$ cat src/rtl/fetch_unit_if.sv
// Fetch-side bus bundle: instruction-memory req/gnt/rvalid channel and the
// valid/ready queue head presented to decode.
interface fetch_unit_if #(
  parameter int Width = 32
);
  logic             imem_req;
  logic [Width-1:0] imem_addr;
  logic             imem_gnt;
  logic             imem_rvalid;
  logic [31:0]      imem_rdata;

  logic             if_valid;
  logic [31:0]      if_instr;
  logic [Width-1:0] if_pc;
  logic             if_ready;

  modport master (
    output imem_req, imem_addr,
    input  imem_gnt, imem_rvalid, imem_rdata,
    output if_valid, if_instr, if_pc,
    input  if_ready
  );

  modport slave (
    input  imem_req, imem_addr,
    output imem_gnt, imem_rvalid, imem_rdata,
    input  if_valid, if_instr, if_pc,
    output if_ready
  );
endinterface

$ cat src/rtl/fetch_unit.sv
// Instruction-fetch front end: single-outstanding imem requests from the
// registered PC, returned {pc, instr} pairs buffered in a circular queue.
module fetch_unit #(
  parameter int Width = 32,
  parameter int DEPTH = 2
) (
  input  logic             clk,
  input  logic             reset,
  input  logic [Width-1:0] pc_current,
  output logic             pc_en,
  input  logic             flush,
  fetch_unit_if.master     bus
);

  localparam int PtrW = $clog2(DEPTH);
  localparam int CntW = PtrW + 1;

  typedef enum logic [1:0] {
    IDLE  = 2'd0,
    WAIT  = 2'd1,
    DRAIN = 2'd2
  } state_t;

  state_t           state, state_nxt;
  logic [PtrW-1:0]  rd_ptr, wr_ptr;
  logic [CntW-1:0]  count;
  logic [Width-1:0] pending_pc;

  logic [Width-1:0] q_pc    [DEPTH];
  logic [31:0]      q_instr [DEPTH];

  logic full, accept, push, pop, head_valid;

  assign full       = (count == CntW'(DEPTH));
  assign head_valid = reset && (count != '0);

  assign bus.imem_req  = reset && (state == IDLE) && !full && !flush;
  assign bus.imem_addr = pc_current;
  assign accept        = bus.imem_req && bus.imem_gnt;
  assign pc_en         = reset && (accept || flush);

  // A response landing together with a flush belongs to the old path and is dropped.
  assign push = reset && (state == WAIT) && bus.imem_rvalid && !flush;
  assign pop  = head_valid && bus.if_ready && !flush;

  assign bus.if_valid = head_valid;
  assign bus.if_instr = q_instr[rd_ptr];
  assign bus.if_pc    = q_pc[rd_ptr];

  always_comb begin
    // NOTE: default first so every path assigns state_nxt and no latch is inferred.
    state_nxt = state;
    unique case (state)
      IDLE: begin
        if (accept) state_nxt = WAIT;
      end
      WAIT: begin
        if (flush)                 state_nxt = bus.imem_rvalid ? IDLE : DRAIN;
        else if (bus.imem_rvalid)  state_nxt = IDLE;
      end
      DRAIN: begin
        if (bus.imem_rvalid) state_nxt = IDLE;
      end
      default: state_nxt = IDLE;
    endcase
  end

  always_ff @(posedge clk) begin
    // NOTE: non-blocking assignments so every register samples pre-edge values.
    if (!reset) begin
      state      <= IDLE;
      count      <= '0;
      rd_ptr     <= '0;
      wr_ptr     <= '0;
      pending_pc <= '0;
    end else begin
      state <= state_nxt;
      if (accept) pending_pc <= pc_current;
      if (flush) begin
        count  <= '0;
        rd_ptr <= '0;
        wr_ptr <= '0;
      end else begin
        if (push) wr_ptr <= wr_ptr + 1'b1;
        if (pop)  rd_ptr <= rd_ptr + 1'b1;
        unique case ({push, pop})
          2'b10:   count <= count + 1'b1;
          2'b01:   count <= count - 1'b1;
          default: count <= count;
        endcase
      end
    end
  end

  // NOTE: queue storage is not reset; count gates visibility through if_valid.
  always_ff @(posedge clk) begin
    if (push) begin
      q_pc[wr_ptr]    <= pending_pc;
      q_instr[wr_ptr] <= bus.imem_rdata;
    end
  end

endmodule

$ cat src/flat_wrapper.sv
// flat-port wrapper written by rule: the top's interface ports become plain ports
module fetch_unit_flat 
#(
  parameter int Width = 32,
  parameter int DEPTH = 2
)
  (clk, reset, pc_current, pc_en, flush, bus_imem_req, bus_imem_addr, bus_imem_gnt, bus_imem_rvalid, bus_imem_rdata, bus_if_valid, bus_if_instr, bus_if_pc, bus_if_ready);
  fetch_unit_if #(.Width(Width)) bus_i ();
  input  logic clk;
  input  logic reset;
  input  logic [Width-1:0] pc_current;
  output logic pc_en;
  input  logic flush;
  output wire logic [$bits(bus_i.imem_req)-1:0] bus_imem_req;
  output wire logic [$bits(bus_i.imem_addr)-1:0] bus_imem_addr;
  input wire logic [$bits(bus_i.imem_gnt)-1:0] bus_imem_gnt;
  input wire logic [$bits(bus_i.imem_rvalid)-1:0] bus_imem_rvalid;
  input wire logic [$bits(bus_i.imem_rdata)-1:0] bus_imem_rdata;
  output wire logic [$bits(bus_i.if_valid)-1:0] bus_if_valid;
  output wire logic [$bits(bus_i.if_instr)-1:0] bus_if_instr;
  output wire logic [$bits(bus_i.if_pc)-1:0] bus_if_pc;
  input wire logic [$bits(bus_i.if_ready)-1:0] bus_if_ready;
  assign bus_imem_req = bus_i.imem_req;
  assign bus_imem_addr = bus_i.imem_addr;
  assign bus_i.imem_gnt = bus_imem_gnt;
  assign bus_i.imem_rvalid = bus_imem_rvalid;
  assign bus_i.imem_rdata = bus_imem_rdata;
  assign bus_if_valid = bus_i.if_valid;
  assign bus_if_instr = bus_i.if_instr;
  assign bus_if_pc = bus_i.if_pc;
  assign bus_i.if_ready = bus_if_ready;
  fetch_unit #(.Width(Width), .DEPTH(DEPTH)) u_core (.clk(clk), .reset(reset), .pc_current(pc_current), .pc_en(pc_en), .flush(flush), .bus(bus_i));
endmodule
$ cat config.mk
export PLATFORM = ihp-sg13g2
export DESIGN_NAME = fetch_unit_flat
export DESIGN_NICKNAME = d
export VERILOG_FILES = /design/src/rtl/fetch_unit_if.sv /design/src/rtl/fetch_unit.sv /design/src/flat_wrapper.sv
export SDC_FILE = /design/constraint.sdc
export NUM_CORES = 1
export LEC_CHECK = 0
export BUFFER_PORTS_ARGS = -buffer_cell sg13g2_buf_2
export CELL_PAD_IN_SITES_DETAIL_PLACEMENT = 1
export CELL_PAD_IN_SITES_GLOBAL_PLACEMENT = 1
export CORE_AREA = 20 20 220 223
export CTS_CLUSTER_DIAMETER = 200
export DETAILED_ROUTE_END_ITERATION = 10
export DIE_AREA = 0 0 240 243
export GPL_TIMING_DRIVEN = 0
export PLACE_DENSITY_LB_ADDON = 0.2
export SLEW_MARGIN = 0
export SYNTH_ARGS = -nofsm -noshare
export SYNTH_HDL_FRONTEND = slang
export SYNTH_SLANG_ARGS = --single-unit
$ cat constraint.sdc
create_clock -name clk -period 1.2 [get_ports clk]
set_input_delay 0.06 -clock clk [delete_from_list [all_inputs] [get_ports clk]]
set_output_delay 0.06 -clock clk [all_outputs]
set_load 0.02 [all_outputs]
Word level (Yosys, flattened, before mapping)
Memories as Yosys holds them, arrays and structs flattened. A register that Yosys moved wholly into a read port is not among the register bits.
Index checks and enable logic that the tools add are counted.
W data, S select, Z words.
{ "op_classes": {"addsub": 4, "eq_ne": 6, "muxes": 12, "n_bitwise": 1, "reduce_logical": 18} }
{ "op_table": {"columns": ["cell", "n"], "rows": [
  ["$logic_and A1 B1 Y1", 11],
  ["$mux W2", 4],
  ["$eq A2 B2 Y1 const B", 3],
  ["$mux W1", 6],
  ["$pmux W2 S3", 1],
  ["$eq A2 B1 Y1 const B", 2],
  ["$pmux W2 S2", 1],
  ["$reduce_bool A2 Y1", 2],
  ["$add A1 B1 Y1 const B", 2],
  ["$add A2 B1 Y2 const B", 1],
  ["$logic_not A1 Y1", 2],
  ["$logic_not A2 Y1", 1],
  ["$ne A2 B1 Y1 const B", 1],
  ["$reduce_or A2 Y1", 1],
  ["$sub A2 B1 Y2 const B", 1],
  ["$logic_or A1 B1 Y1", 1],
  ["$not A1 Y1", 1]
]} }
{ "totals": {"reg_bits": 38, "ramBits": 128, "in_bits": 70, "output_inout_bits": 99, "wordCells": 48, "mem_count": 2} }
{ "mem_list": {"columns": ["name", "depth", "width", "rd", "rd_clocked_by_memory_dff", "wr", "line_no", "source"], "rows": [
  ["u_core.q_instr", 2, 32, 1, 1, 1, "fetch_unit.sv:30", "logic [31:0] q_instr [DEPTH];"],
  ["u_core.q_pc", 2, 32, 1, 1, 1, "fetch_unit.sv:29", "logic [Width-1:0] q_pc [DEPTH];"]
]} }

Longest topological paths before layout
Gate-level depths: netlist of run 1.
{ "depth": {"ltp_word": 7, "depth_mapped": 7, "mapped_depth_nobuf": 3} }

Worst setup path after synthesis of run 1
Ideal clock, no wire load.
{ "synth_timing": {"path_kind": "reg2reg", "startpoint": "reg u_core.state[1]", "endpoint": "mem u_core.q_pc[0][10]", "setup_ns": 0.122, "arrival_time_ns": 0.831, "t_required_ns": 1.078, "slack_ns": 0.247, "path_stages_with_launch": 7, "n_path_buf": 3, "synth_period_minus_slack_ns": 0.953, "path_cell_list": "dfrbpq_1 > nand3b_1 > buf_2 > nor3_2 > buf_8 > buf_8 > mux2_1"} }
{ "synth_between": {"elab_chain_len": 6} }
{ "synth_lines": {"columns": ["element", "line_no", "source"], "rows": [
  ["from (decl)", "fetch_unit.sv:24", "state_t state, state_nxt;"],
  ["from (signal assigned)", "fetch_unit.sv:77", "state <= state_nxt;"],
  ["$eq A2 B1 Y1", "fetch_unit.sv:43", "assign push = reset && (state == WAIT) && bus.imem_rvalid && !flush;"],
  ["$logic_and A1 B1 Y1 (3 in series)", "fetch_unit.sv:43", null],
  ["$mux W1", "fetch_unit.sv:97", "if (push) begin"],
  ["$mux W1 (not written as such)", "fetch_unit.sv:98", "q_pc[wr_ptr] <= pending_pc;"],
  ["to (decl)", "fetch_unit.sv:29", null]
]} }
Every way passes these cells.

Final worst setup path of run 1
{ "layout_timing": {"startpoint": "reg u_core.count[1]", "endpoint": "out pc_en"} }
{ "layout_between": {"elab_chain_len": 7} }
{ "layout_lines": {"columns": ["element", "line_no", "source"], "rows": [
  ["from (decl)", "fetch_unit.sv:26", "logic [CntW-1:0] count;"],
  ["from (signal assigned)", "fetch_unit.sv:87", "2'b10: count <= count + 1'b1;"],
  ["from (signal assigned)", "fetch_unit.sv:88", "2'b01: count <= count - 1'b1;"],
  ["from (signal assigned)", "fetch_unit.sv:89", "default: count <= count;"],
  ["$eq A2 B2 Y1", "fetch_unit.sv:34", "assign full = (count == CntW'(DEPTH));"],
  ["$logic_not A1 Y1", "fetch_unit.sv:37", "assign bus.imem_req = reset && (state == IDLE) && !full && !flush;"],
  ["$logic_and A1 B1 Y1 (2 in series)", "fetch_unit.sv:37", null],
  ["$logic_and A1 B1 Y1", "fetch_unit.sv:39", "assign accept = bus.imem_req && bus.imem_gnt;"],
  ["$logic_or A1 B1 Y1", "fetch_unit.sv:40", "assign pc_en = reset && (accept || flush);"],
  ["$logic_and A1 B1 Y1", "fetch_unit.sv:40", null],
  ["to (decl)", "flat_wrapper.sv:12", "output logic pc_en;"]
]} }
Every way passes these cells.

==> key figures, run 1 <==
Hold path
  – Worst hold-check path type: in -> reg

Yosys
  – Compound-Gate Fraction of Synth Area: 0.00421
  – Synth area leaders: dfrbpq_1 (59%), mux2_1 (30%), buf_8 (2.9%), and2_1 (2.2%), buf_1 (2.2%)
  – Mux share of post-synthesis cell area: 0.298
  – Cell area after synthesis: 13800 sq um
  – Unique masters post-synth: 25
  – XOR/XNOR share of the synthesized area: 0.00211
  – Cell taking the most area after synthesis: dfrbpq_1
  – Largest family of logic cells by synthesized area: multiplexers
  – Cell count after synthesis: ~520
  – Yosys top cell area share: 0.594
  – Flops & latches, synth: 167
  – Synth warn: 1
  – Post-synthesis average cell area: approximately 26 sq um
  – Simple-gate portion of the synthesized area: 0.0387
  – Sequential share of the synthesized area: 0.594

Route
  – WL Metal2: 15400 microns
  – Starting DRC count in detailed routing: 120
  – Final WL: 28900 microns
  – Metal3 Wirelength: 13500 microns
  – Number of routed nets with antenna violations: 0
  – Wire length per cell: 27.7 microns
  – Vias per cell: roughly 4.8
  – DRT Pass-1 Iters: 4
  – Drt drc: 0
  – Total number of vias: 5039
  – Wire length on Metal4: 32 microns

Timing
  – Max Fclk: ~790 MHz
  – Final hold vios: 0
  – Worst hold slack: 23.4 ps
  – Tcrit/Tclk final: 1.06
  – Max-fanout violation count: 1
  – Worst setup skew after layout: 6.02 ps
  – Normalized max-slew margin: 0.919
  – Tmin final: about 1300 ps
  – Worst-margin pin slew: between 200 and 250 ps
  – Final setup margin: -69.6 ps
  – Slew Limit Fails: 0
  – Unrepaired setup endpoints after global routing: yes
  – Final setup viols: 66
  – Setup total negative slack: -320 ps

Floorplan
  – Die height: 243 microns
  – Rows: 52
  – TAP cells: 0
  – Die Area: slightly below 60000 sq um
  – Die X-Extent: roughly 240 microns
  – # IOs: 169
  – Starting Density: 0.351
  – Core region area: just under 40000 sq um

Final layout
  – Area Overhead vs Synth: 56.0%
  – Nets: 1108
  – Ratio of cells with drive above 1 in the final layout: 0.281
  – Ant diodes: 0
  – Filler Cells Inserted: 2264

Critical path
  – WS Path Type: reg -> out
  – Worst path slowest cell: or4_1
  – CP required: 1140 ps
  – Critical Path End Type: output pin
  – Most common cell on crit path: buf_8
  – Crit Path Max Fanout: 3
  – Cells along the critical path: nor2b_2, or4_1, buf_8, buf_16, a21oi_2, buf_8
  – Crit path launch type: register
  – Crit-path max cell delay: 220 ps
  – Worst EP arrival: 1210 ps

CTS
  – Clk buf depth: 3
  – Clock root cell: buf_8
  – Reg clk slew, reported paths: 30 ps
  – CTS tree: done
  – Clock insertion delay at the later pin of the skew report: 370 ps
  – CTS Buf Count: 49
  – Clock sinks: roughly 170
  – H-tree depth: 5

Global routing
  – Total gr overflow: 0
  – First-pass GRT wire length: about 44000 microns
  – Initial antenna violation count: 0
  – Number of global-route vias before repair: about 6000
  – Largest net degree at the start of global routing: 17
  – Total track usage: 0.0660

Place
  – Dpl hpwl: 20500 microns
  – GP Congestion: 0.552
  – Port Buffers: 167

Power and ir drop
  – Total Power: 15.5 mW
  – Peak supply drop: 16200 uV
  – Power per cell area: 723 nW/um^2
  – Leak: 1260 nW

Run
  – Max cap viols: 0

Outcome
  – Violations in the final reports: fanout limit, setup timing
  – Outcome: finished, violations left
==> worst paths after layout <==
| check | to | start | depth (start not counted) | slack (ps) |
|---|---|---|---|---|
| max reg2reg | u_core.q_instr[0][11] | u_core.state[1] | 9 | -20 |
| min reg2reg | u_core.q_instr[0][0] | u_core.q_instr[0][0] | 1 | 310 |
| min | u_core.count[0] | flush | 4 | 20 |
| max | pc_en | u_core.count[1] | 6 | -70 |
==> report_power, final <==
part | internal, mW | switching [mW]
Clock | 3.97 | 1.83
Combinational | 0.917 | 0.636
Sequential | 8.05 | 0.126
Total | 12.9 | 2.59
==> worst max-delay path: cells and delay by family (launching register included) <==
family / cells / cell delay [ps]
flops: 1 / 190
buf+inv: 3 / 250
simple gates: 2 / 310
compound gates: 1 / 80
==> metrics by stage <==
| stage | utilization | worst slack (ps) | cell area, sq um | cells |
|---|---|---|---|---|
| floorplan | - | 247 | 15000 | 690 |
| global placement | 0.420 | 43.9 | 16500 | 857 |
| detailed placement | 0.426 | -710 | 16700 | 885 |
| CTS | 0.535 | -136 | 21000 | 1030 |
| global route | 0.548 | -137 | 21500 | 1043 |
| finish | 0.548 | -69.6 | 21500 | 1043 |
==> sequential cells by signal (all words and copies together), names as in the netlist, named ones only <==
| register | count |
|---|---|
| u_core.q_instr | 64 |
| u_core.q_pc | 64 |
| u_core.pending_pc | 32 |
| u_core.count | 2 |
| u_core.state | 2 |
| u_core.rd_ptr | 1 |
| u_core.wr_ptr | 1 |
==> Yosys cell counts <==
cell and instances:
mux2_1 226, dfrbpq_1 167, buf_1 41, and2_1 33, buf_8 17, nor2_1 6, nor2b_1 6, a21oi_1 3
buf_16 3, inv_1 3, buf_2 2, nor3_2 2, nor4_1 2, o21ai_1 2, a21o_1 1, and4_1 1
nand2_1 1, nand2b_1 1, nand2b_2 1, nand3b_1 1, nor3_1 1, or4_1 1, tiehi 1, xnor2_1 1
xor2_1 1
==> per-layer routing <==
metal,part of all wire,global-route usage,up-vias
Metal4,0.0011,0,0
Metal3,0.47,0.113,13
Metal1,-,-,2819
Metal5,0,0,-
Metal2,0.53,0.156,2207
==> cell usage in the layout (no fill, tap or decap), drive strengths merged <==
cell         instances
a21o                 1
a21oi                3
and2                33
and4                 1
buf                338
dfrbpq             167
dlygate4sd3         71
inv                 10
mux2               226
nand2                1
nand2b               2
nand3b               1
nor2                 6
nor2b                6
nor3                 3
nor4                 2
o21ai                2
or4                  1
tiehi              167
xnor2                1
xor2                 1
==> cells by family (layout without fill, tap and decap cells) <==
| group | after synthesis | after routing |
|---|---|---|
| mux | 226 | 226 |
| compound gates | 6 | 6 |
| xor+xnor | 2 | 2 |
| simple gates | 56 | 56 |
| other cells | 1 | 167 |
| buf+inv | 66 | 419 |
| flops | 167 | 167 |
==> repair_timing <==
item,4_1_cts,5_1_grt
gates resized for setup,136,34
hold buffers,71,0
setup buffers,19,15
pin swaps,4,4
setup endpoints to repair,209,193
hold endpoints to repair,101,0
==> final cells by class <==
type	count	area, sq um	share of cell area
flip-flops and latches	167	8190	0.381
multi-input cells	290	4740	0.220
repair buffers	299	4510	0.210
clock buffers	49	1500	0.0700
plain buffers	61	1290	0.0599
tie cells	167	1210	0.0564
clock inverters	7	38.1	0.00177
inverters	3	16.3	0.000760
(Power assumes the default switching activity.)
==> run 2: changes to the inputs <==
Settings changed: BUFFER_PORTS_ARGS -buffer_cell sg13g2_buf_2 to -buffer_cell sg13g2_buf_1.
==> run 2 against run 1 <==
  * The run still ends with fanout limit, setup timing unresolved
  * Sequential share of layout area grew 0.41 points
  * Clock skew up 0.51 ps
  * Combinational power about the same
  * Register-to-register slack better by 40 ps
  * Routed wire length up 0.26%
==> key figures, run 2 (same netlist as run 1, synthesis figures left out) <==
Final layout
  – Area Overhead vs Synth: 54.3%
  – Ratio of cells with drive above 1 in the final layout: 0.170 (-0.111)
  – Filler Cells Inserted: 2289 (+1.1%)
  – Regs by FF count: u_core.q_instr (64), u_core.q_pc (64), u_core.pending_pc (32)
  – Multi-input gate area: 4740 sq um (about the same)
  – Commonest non-fill, non-tap cell in the layout: mux2_1
  – Most frequent cells in the layout: mux2_1 (223), buf_1 (171), tiehi (167)
  – Nets: 1105 (-0.27%)
  – Ant diodes: 0 (unchanged)
  – Sequential cell area: 8190 sq um (unchanged)
  – Design area: 21300 sq um (-1.1%)

CTS
  – Reg clk slew, reported paths: 30 ps (about the same)
  – CTS Buf Count: 49 (unchanged)
  – Clock insertion delay at the later pin of the skew report: 370 ps (about the same)
  – Clock sinks: 167 (unchanged)
  – CTS tree: done
  – Clk buf depth: 3 (unchanged)
  – Clock root cell: buf_8
  – H-tree depth: 5 (unchanged)

Timing
  – Worst setup skew after layout: 6.53 ps (+0.509 ps)
  – Max Fclk: 789 MHz (+0.19%)
  – Normalized max-slew margin: 0.916 (-0.00299)
  – Worst-margin pin slew: 211 ps (+7.49 ps)
  – Unrepaired setup endpoints after global routing: yes
  – Final setup margin: -67.2 ps (+2.40 ps)
  – Tmin final: 1270 ps (-2.40 ps)
  – Tcrit/Tclk final: 1.06 (-0.00200)
  – Final setup viols: 1 (-98%)
  – Max-fanout violation count: 1 (unchanged)
  – Slew Limit Fails: 0 (unchanged)
  – Setup total negative slack: -67.2 ps (+253 ps)
  – Final hold vios: 0 (unchanged)

Critical path
  – Worst path slowest cell: or4_1
  – Crit path launch type: register
  – Crit-path max cell delay: 230 ps (about the same)
  – Critical path's top delay family: simple AND/OR/NAND/NOR gates
  – CP required: 1140 ps (about the same)
  – FF-to-FF Start: u_core.state[1]
  – Worst EP arrival: 1210 ps (about the same)
  – Reg2reg end: u_core.q_pc[0][2]
  – R2R depth: 9 (unchanged)
  – R2R setup slack: 20 ps (+40 ps)
  – Critical Path End Type: output pin
  – WS Path Type: reg -> out
  – Crit Path Max Fanout: 3 (unchanged)
  – Worst path bufs/invs: 3 (unchanged)
  – Most common cell on crit path: buf_8
  – Cells along the critical path: nor2b_2, or4_1, buf_8, buf_16, a21oi_2, buf_8

Hold path
  – Endpoint, Worst Hold: u_core.count[0]
  – Worst hold-check path type: in -> reg
  – Hold path depth: 4 (unchanged)
  – Hold_sp: reset

Power and ir drop
  – Leak: 1270 nW (+0.35%)
  – Total Power: 15.5 mW (about the same)
  – Peak supply drop: 11600 uV (-29%)
  – Power per cell area: 731 nW/um^2 (+1.1%)

Floorplan
  – Rows: 52 (unchanged)
  – TAP cells: 0 (unchanged)
  – Die height: 243 microns (unchanged)
  – Die X-Extent: 240 microns (unchanged)
  – Core region area: 39200 sq um (unchanged)
  – Starting Density: 0.351 (unchanged)
  – # IOs: 169 (unchanged)
  – Die Area: 58300 sq um (unchanged)

Global routing
  – Number of global-route vias before repair: 5962 (+0.18%)
  – Total track usage: 0.0665 (+0.000445)
  – Total gr overflow: 0 (unchanged)
  – First-pass GRT wire length: 43700 microns (+0.21%)
  – Largest net degree at the start of global routing: 17 (unchanged)
  – Initial antenna violation count: 0 (unchanged)

Route
  – Number of routed nets with antenna violations: 0 (unchanged)
  – Vias per cell: 4.83 (about the same)
  – Wire length per cell: 27.9 microns (+0.55%)
  – Starting DRC count in detailed routing: 124 (+3.3%)
  – Final WL: 29000 microns (+0.26%)
  – Total number of vias: 5024 (-0.30%)
  – Drt drc: 0 (unchanged)
  – DRT Pass-1 Iters: 4 (unchanged)

Place
  – Dpl hpwl: 20500 microns (+0.26%)
  – Pre-CTS setup slack: -713 ps (-2.66 ps)
  – GP Congestion: 0.553 (+0.27%)
  – Port Buffers: 167 (unchanged)
  – Area after DPL: 16400 sq um (-1.8%)

Outcome
  – Violations in the final reports: fanout limit, setup timing
  – Outcome: finished, violations left

Run
  – Max cap viols: 0 (unchanged)
## run 2: cell count changes in the layout (fill, tap and decap cells not counted), sizes merged
cell	delta
dlygate4sd3	-1
buf	-2
## run 2: area by class of cell
class                           instances  area share
Inverter                                3    0.000768
Buffer                                 62      0.0617
Clock buffer                           49      0.0707
Multi-Input combinational cell        290       0.223
Sequential cell                       167       0.385
Timing Repair Buffer                  295       0.200
Tie cell                              167      0.0570
Clock inverter                          7     0.00179
## run 2: metal layers
layer   wire length (microns)  vias up  GRT usage
Metal1                      -     2814          -
Metal2                  15600     2198      0.158
Metal4                     30        0          0
Metal3                  13300       12      0.113
Metal5                      0        -          0
## run 2: worst min-delay path, stage by stage
cell and delay [ps]:
buf_8 70, nor2b_1 80, and2_1 70, mux2_1 110
## run 2: worst max path at each step
stage	startpoint	end	cells after the start
2_1_floorplan	u_core.state[1]	u_core.q_pc[0][10]	6
3_3_place_gp	register	bus_if_pc[14]	4
3_5_place_dp	flush	u_core.q_instr[0][28]	10
4_1_cts	u_core.state[1]	pc_en	7
5_1_grt	u_core.count[1]	pc_en	6
6_report	u_core.count[1]	pc_en	6
## run 2: per-stage QoR
step | util | std cells | hold WS, ps
after floorplan | - | 690 | 118
after global placement | 0.413 | 857 | 249
after detailed placement | 0.418 | 885 | 251
after CTS | 0.524 | 1025 | 37.4
after global routing | 0.542 | 1040 | 40.4
final | 0.542 | 1040 | 51.0
## run 2: repair_timing
action,4_1_cts,5_1_grt
setup buffers,15,17
hold buffers,70,0
endpoints found under the setup margin,209,202
resized for setup,177,51
hold endpoints to repair,100,0
pin swaps,4,3
## run 2: power by group
group	internal (mW)	switching [mW]
Clock	3.97	1.83
Sequential	8.05	0.123
Combinational	0.908	0.646
==> run 3: changes to the inputs <==
Settings changed: CTS_BUF_LIST set to sg13g2_buf_8.
==> run 3 against run 2 <==
  * The run ends with fanout limit unresolved
  * Critical path depth unchanged
  * Non-clock buffer count down 8
  * Largest cell class unchanged
  * Clock skew about the same
  * Clock power down 19%
  * Combinational power down 13%
  * Hold slack worse by 33 ps
  * Critical path type unchanged
==> key figures, run 3 (same netlist as run 1, synthesis figures left out) <==
Outcome
  – Outcome: finished, violations left
  – Violations in the final reports: fanout limit

Final layout
  – Area Overhead vs Synth: 47.2%
  – Commonest non-fill, non-tap cell in the layout: mux2_1
  – Regs by FF count: u_core.q_instr (64), u_core.q_pc (64), u_core.pending_pc (32)
  – Ant diodes: 0 (unchanged)
  – Most frequent cells in the layout: mux2_1 (223), buf_1 (203), tiehi (167)
  – Filler Cells Inserted: 2353 (+2.8%)
  – Final Non-Filler Cells: 1032 (-0.77%)
  – Nets: 1097 (-0.72%)
  – Ratio of cells with drive above 1 in the final layout: 0.139 (-0.0316)
  – Final Util: 0.517 (-0.0250)

Floorplan
  – # IOs: 169 (unchanged)
  – Die Area: 58300 sq um (unchanged)
  – Starting Density: 0.351 (unchanged)
  – Core region area: 39200 sq um (unchanged)
  – Die X-Extent: 240 microns (unchanged)
  – TAP cells: 0 (unchanged)
  – Rows: 52 (unchanged)
  – Die height: 243 microns (unchanged)

Timing
  – Worst-margin pin slew: 231 ps (+19.7 ps)
  – Normalized max-slew margin: 0.908 (-0.00787)
  – Worst hold slack: 18.2 ps (-32.7 ps)
  – Final hold vios: 0 (unchanged)
  – Tmin final: 1200 ps (-67.7 ps)
  – Slew Limit Fails: 0 (unchanged)
  – Unrepaired setup endpoints after global routing: yes
  – Max-fanout violation count: 1 (unchanged)
  – Worst setup skew after layout: 6.59 ps (+0.0538 ps)
  – Max Fclk: 834 MHz (+5.6%)
  – Final setup viols: 0 (-1)
  – Tcrit/Tclk final: 1.00 (-0.0564)

Critical path
  – Worst EP arrival: 1140 ps (-70 ps)
  – Crit Path Max Fanout: 3 (unchanged)
  – Crit path launch: u_core.count[1]
  – Crit-path max cell delay: 220 ps (about the same)
  – Most common cell on crit path: buf_8
  – Worst path bufs/invs: 3 (unchanged)
  – Worst path slowest cell: or4_1
  – Cells along the critical path: nor2b_2, or4_1, buf_8, buf_16, a21oi_2, buf_8
  – Critical Path End Type: output pin
  – Crit path launch type: register
  – WS Path Type: reg -> out
  – FF-to-FF Start: u_core.state[1]
  – Critical path's top delay family: simple AND/OR/NAND/NOR gates
  – CP required: 1140 ps (about the same)

Power and ir drop
  – Clock network power share: 0.329 (-0.045)
  – Leak: 1290 nW (+2.2%)
  – Comb pwr share: 0.095 (-0.005)
  – Psw: 2.41 mW (-7.5%)
  – Sw Ratio: 0.170 (+0.00206)
  – Int Pwr: 11.8 mW (-8.8%)
  – Power per cell area: 700 nW/um^2 (-4.2%)
  – Peak supply drop: 22500 uV (+94%)
  – Sequential share of power: 0.576 (+0.050)

Route
  – Starting DRC count in detailed routing: 96 (-23%)
  – Wire length per cell: 27.4 microns (-1.5%)
  – Drt drc: 0 (unchanged)
  – DRT Pass-1 Iters: 4 (unchanged)
  – Final WL: 28300 microns (-2.3%)
  – Vias per cell: 4.76 (-1.5%)
  – Total number of vias: 4911 (-2.2%)
  – Number of routed nets with antenna violations: 0 (unchanged)

CTS
  – CTS tree: done
  – CTS Buf Count: 49 (unchanged)
  – H-tree depth: 5 (unchanged)
  – Clock root cell: buf_8
  – Clock insertion delay at the later pin of the skew report: 300 ps (-70 ps)
  – Clock sinks: 167 (unchanged)
  – Clk buf depth: 3 (unchanged)
  – Reg clk slew, reported paths: 30 ps (about the same)

Global routing
  – Initial antenna violation count: 0 (unchanged)
  – Number of global-route vias before repair: 5876 (-1.4%)
  – First-pass GRT wire length: 42400 microns (-3.0%)
  – Largest net degree at the start of global routing: 17 (unchanged)
  – Total track usage: 0.0644 (-0.00203)
  – Total gr overflow: 0 (unchanged)

Place
  – Post-Place Cells: 885 (unchanged)
  – Port Buffers: 167 (unchanged)
  – GP Congestion: 0.553 (unchanged)
  – Dpl hpwl: 20500 microns (unchanged)

Run
  – Max cap viols: 0 (unchanged)

Hold path
  – Hold_sp: pc_current[1]
  – Worst hold-check path type: in -> reg
==> run 3: changes by cell type in the layout (fill, tap and decap cells not counted), sizes merged <==
cell	previous run	this run
buf	336	333
dlygate4sd3	70	64
dlygate4sd2	0	1
==> run 3: area by class of cell <==
| cell class | count | area (sq um) | area share |
|---|---|---|---|
| clock buffer | 49 | 1160 | 0.0570 |
| inverter | 3 | 16.3 | 0.000805 |
| buffer | 62 | 1200 | 0.0593 |
| sequential | 167 | 8190 | 0.404 |
| clock inverter | 7 | 38.1 | 0.00188 |
| timing repair buffer | 287 | 3730 | 0.184 |
| tie | 167 | 1210 | 0.0598 |
| multi-input combinational | 290 | 4740 | 0.234 |
==> run 3: metrics by stage <==
step                cell area, sq um  setup TNS [ps]  power (mW)  setup WS (ps)
floorplan                      15000               0        8.95            247
CTS                            19400           -82.8        14.3          -80.3
detailed placement             16400          -94640        9.37           -713
global route                   20300           -4700        14.7          -67.4
global placement               16200               0        9.35           15.0
finish                         20300               0        14.2          0.508
==> run 3: routing by layer <==
| metal | up-vias | global-route usage | share of wire | wire length [microns] |
|---|---|---|---|---|
| Metal5 | - | 0 | 0 | 0 |
| Metal1 | 2794 | - | - | - |
| Metal4 | 0 | 0 | 0.00014 | 4 |
| Metal3 | 2 | 0.112 | 0.47 | 13400 |
| Metal2 | 2115 | 0.150 | 0.53 | 14900 |
==> run 3: power groups by stage <==
stage | logic, mW | clock network [mW] | registers, mW
floorplan | 0.757 | 0 | 8.20
global placement | 1.11 | 0 | 8.24
detailed placement | 1.12 | 0 | 8.24
CTS | 1.31 | 4.80 | 8.18
global route | 1.48 | 5.05 | 8.20
finish | 1.35 | 4.67 | 8.18
==> run 3: repair_timing <==
action / in CTS / in global routing
resized for setup: 111 / 57
setup buffers: 8 / 20
hold buffers: 65 / 0
endpoints found under the hold margin: 97 / 0
pin swaps: 2 / 1
endpoints found under the setup margin: 209 / 168
==> run 3: final timing paths <==
check,end,slack [ps],depth (start not counted)
min reg2reg,u_core.q_pc[0][7],310,1
max,pc_en,0.5,6
min,u_core.pending_pc[1],20,2
max reg2reg,u_core.q_instr[0][17],10,9
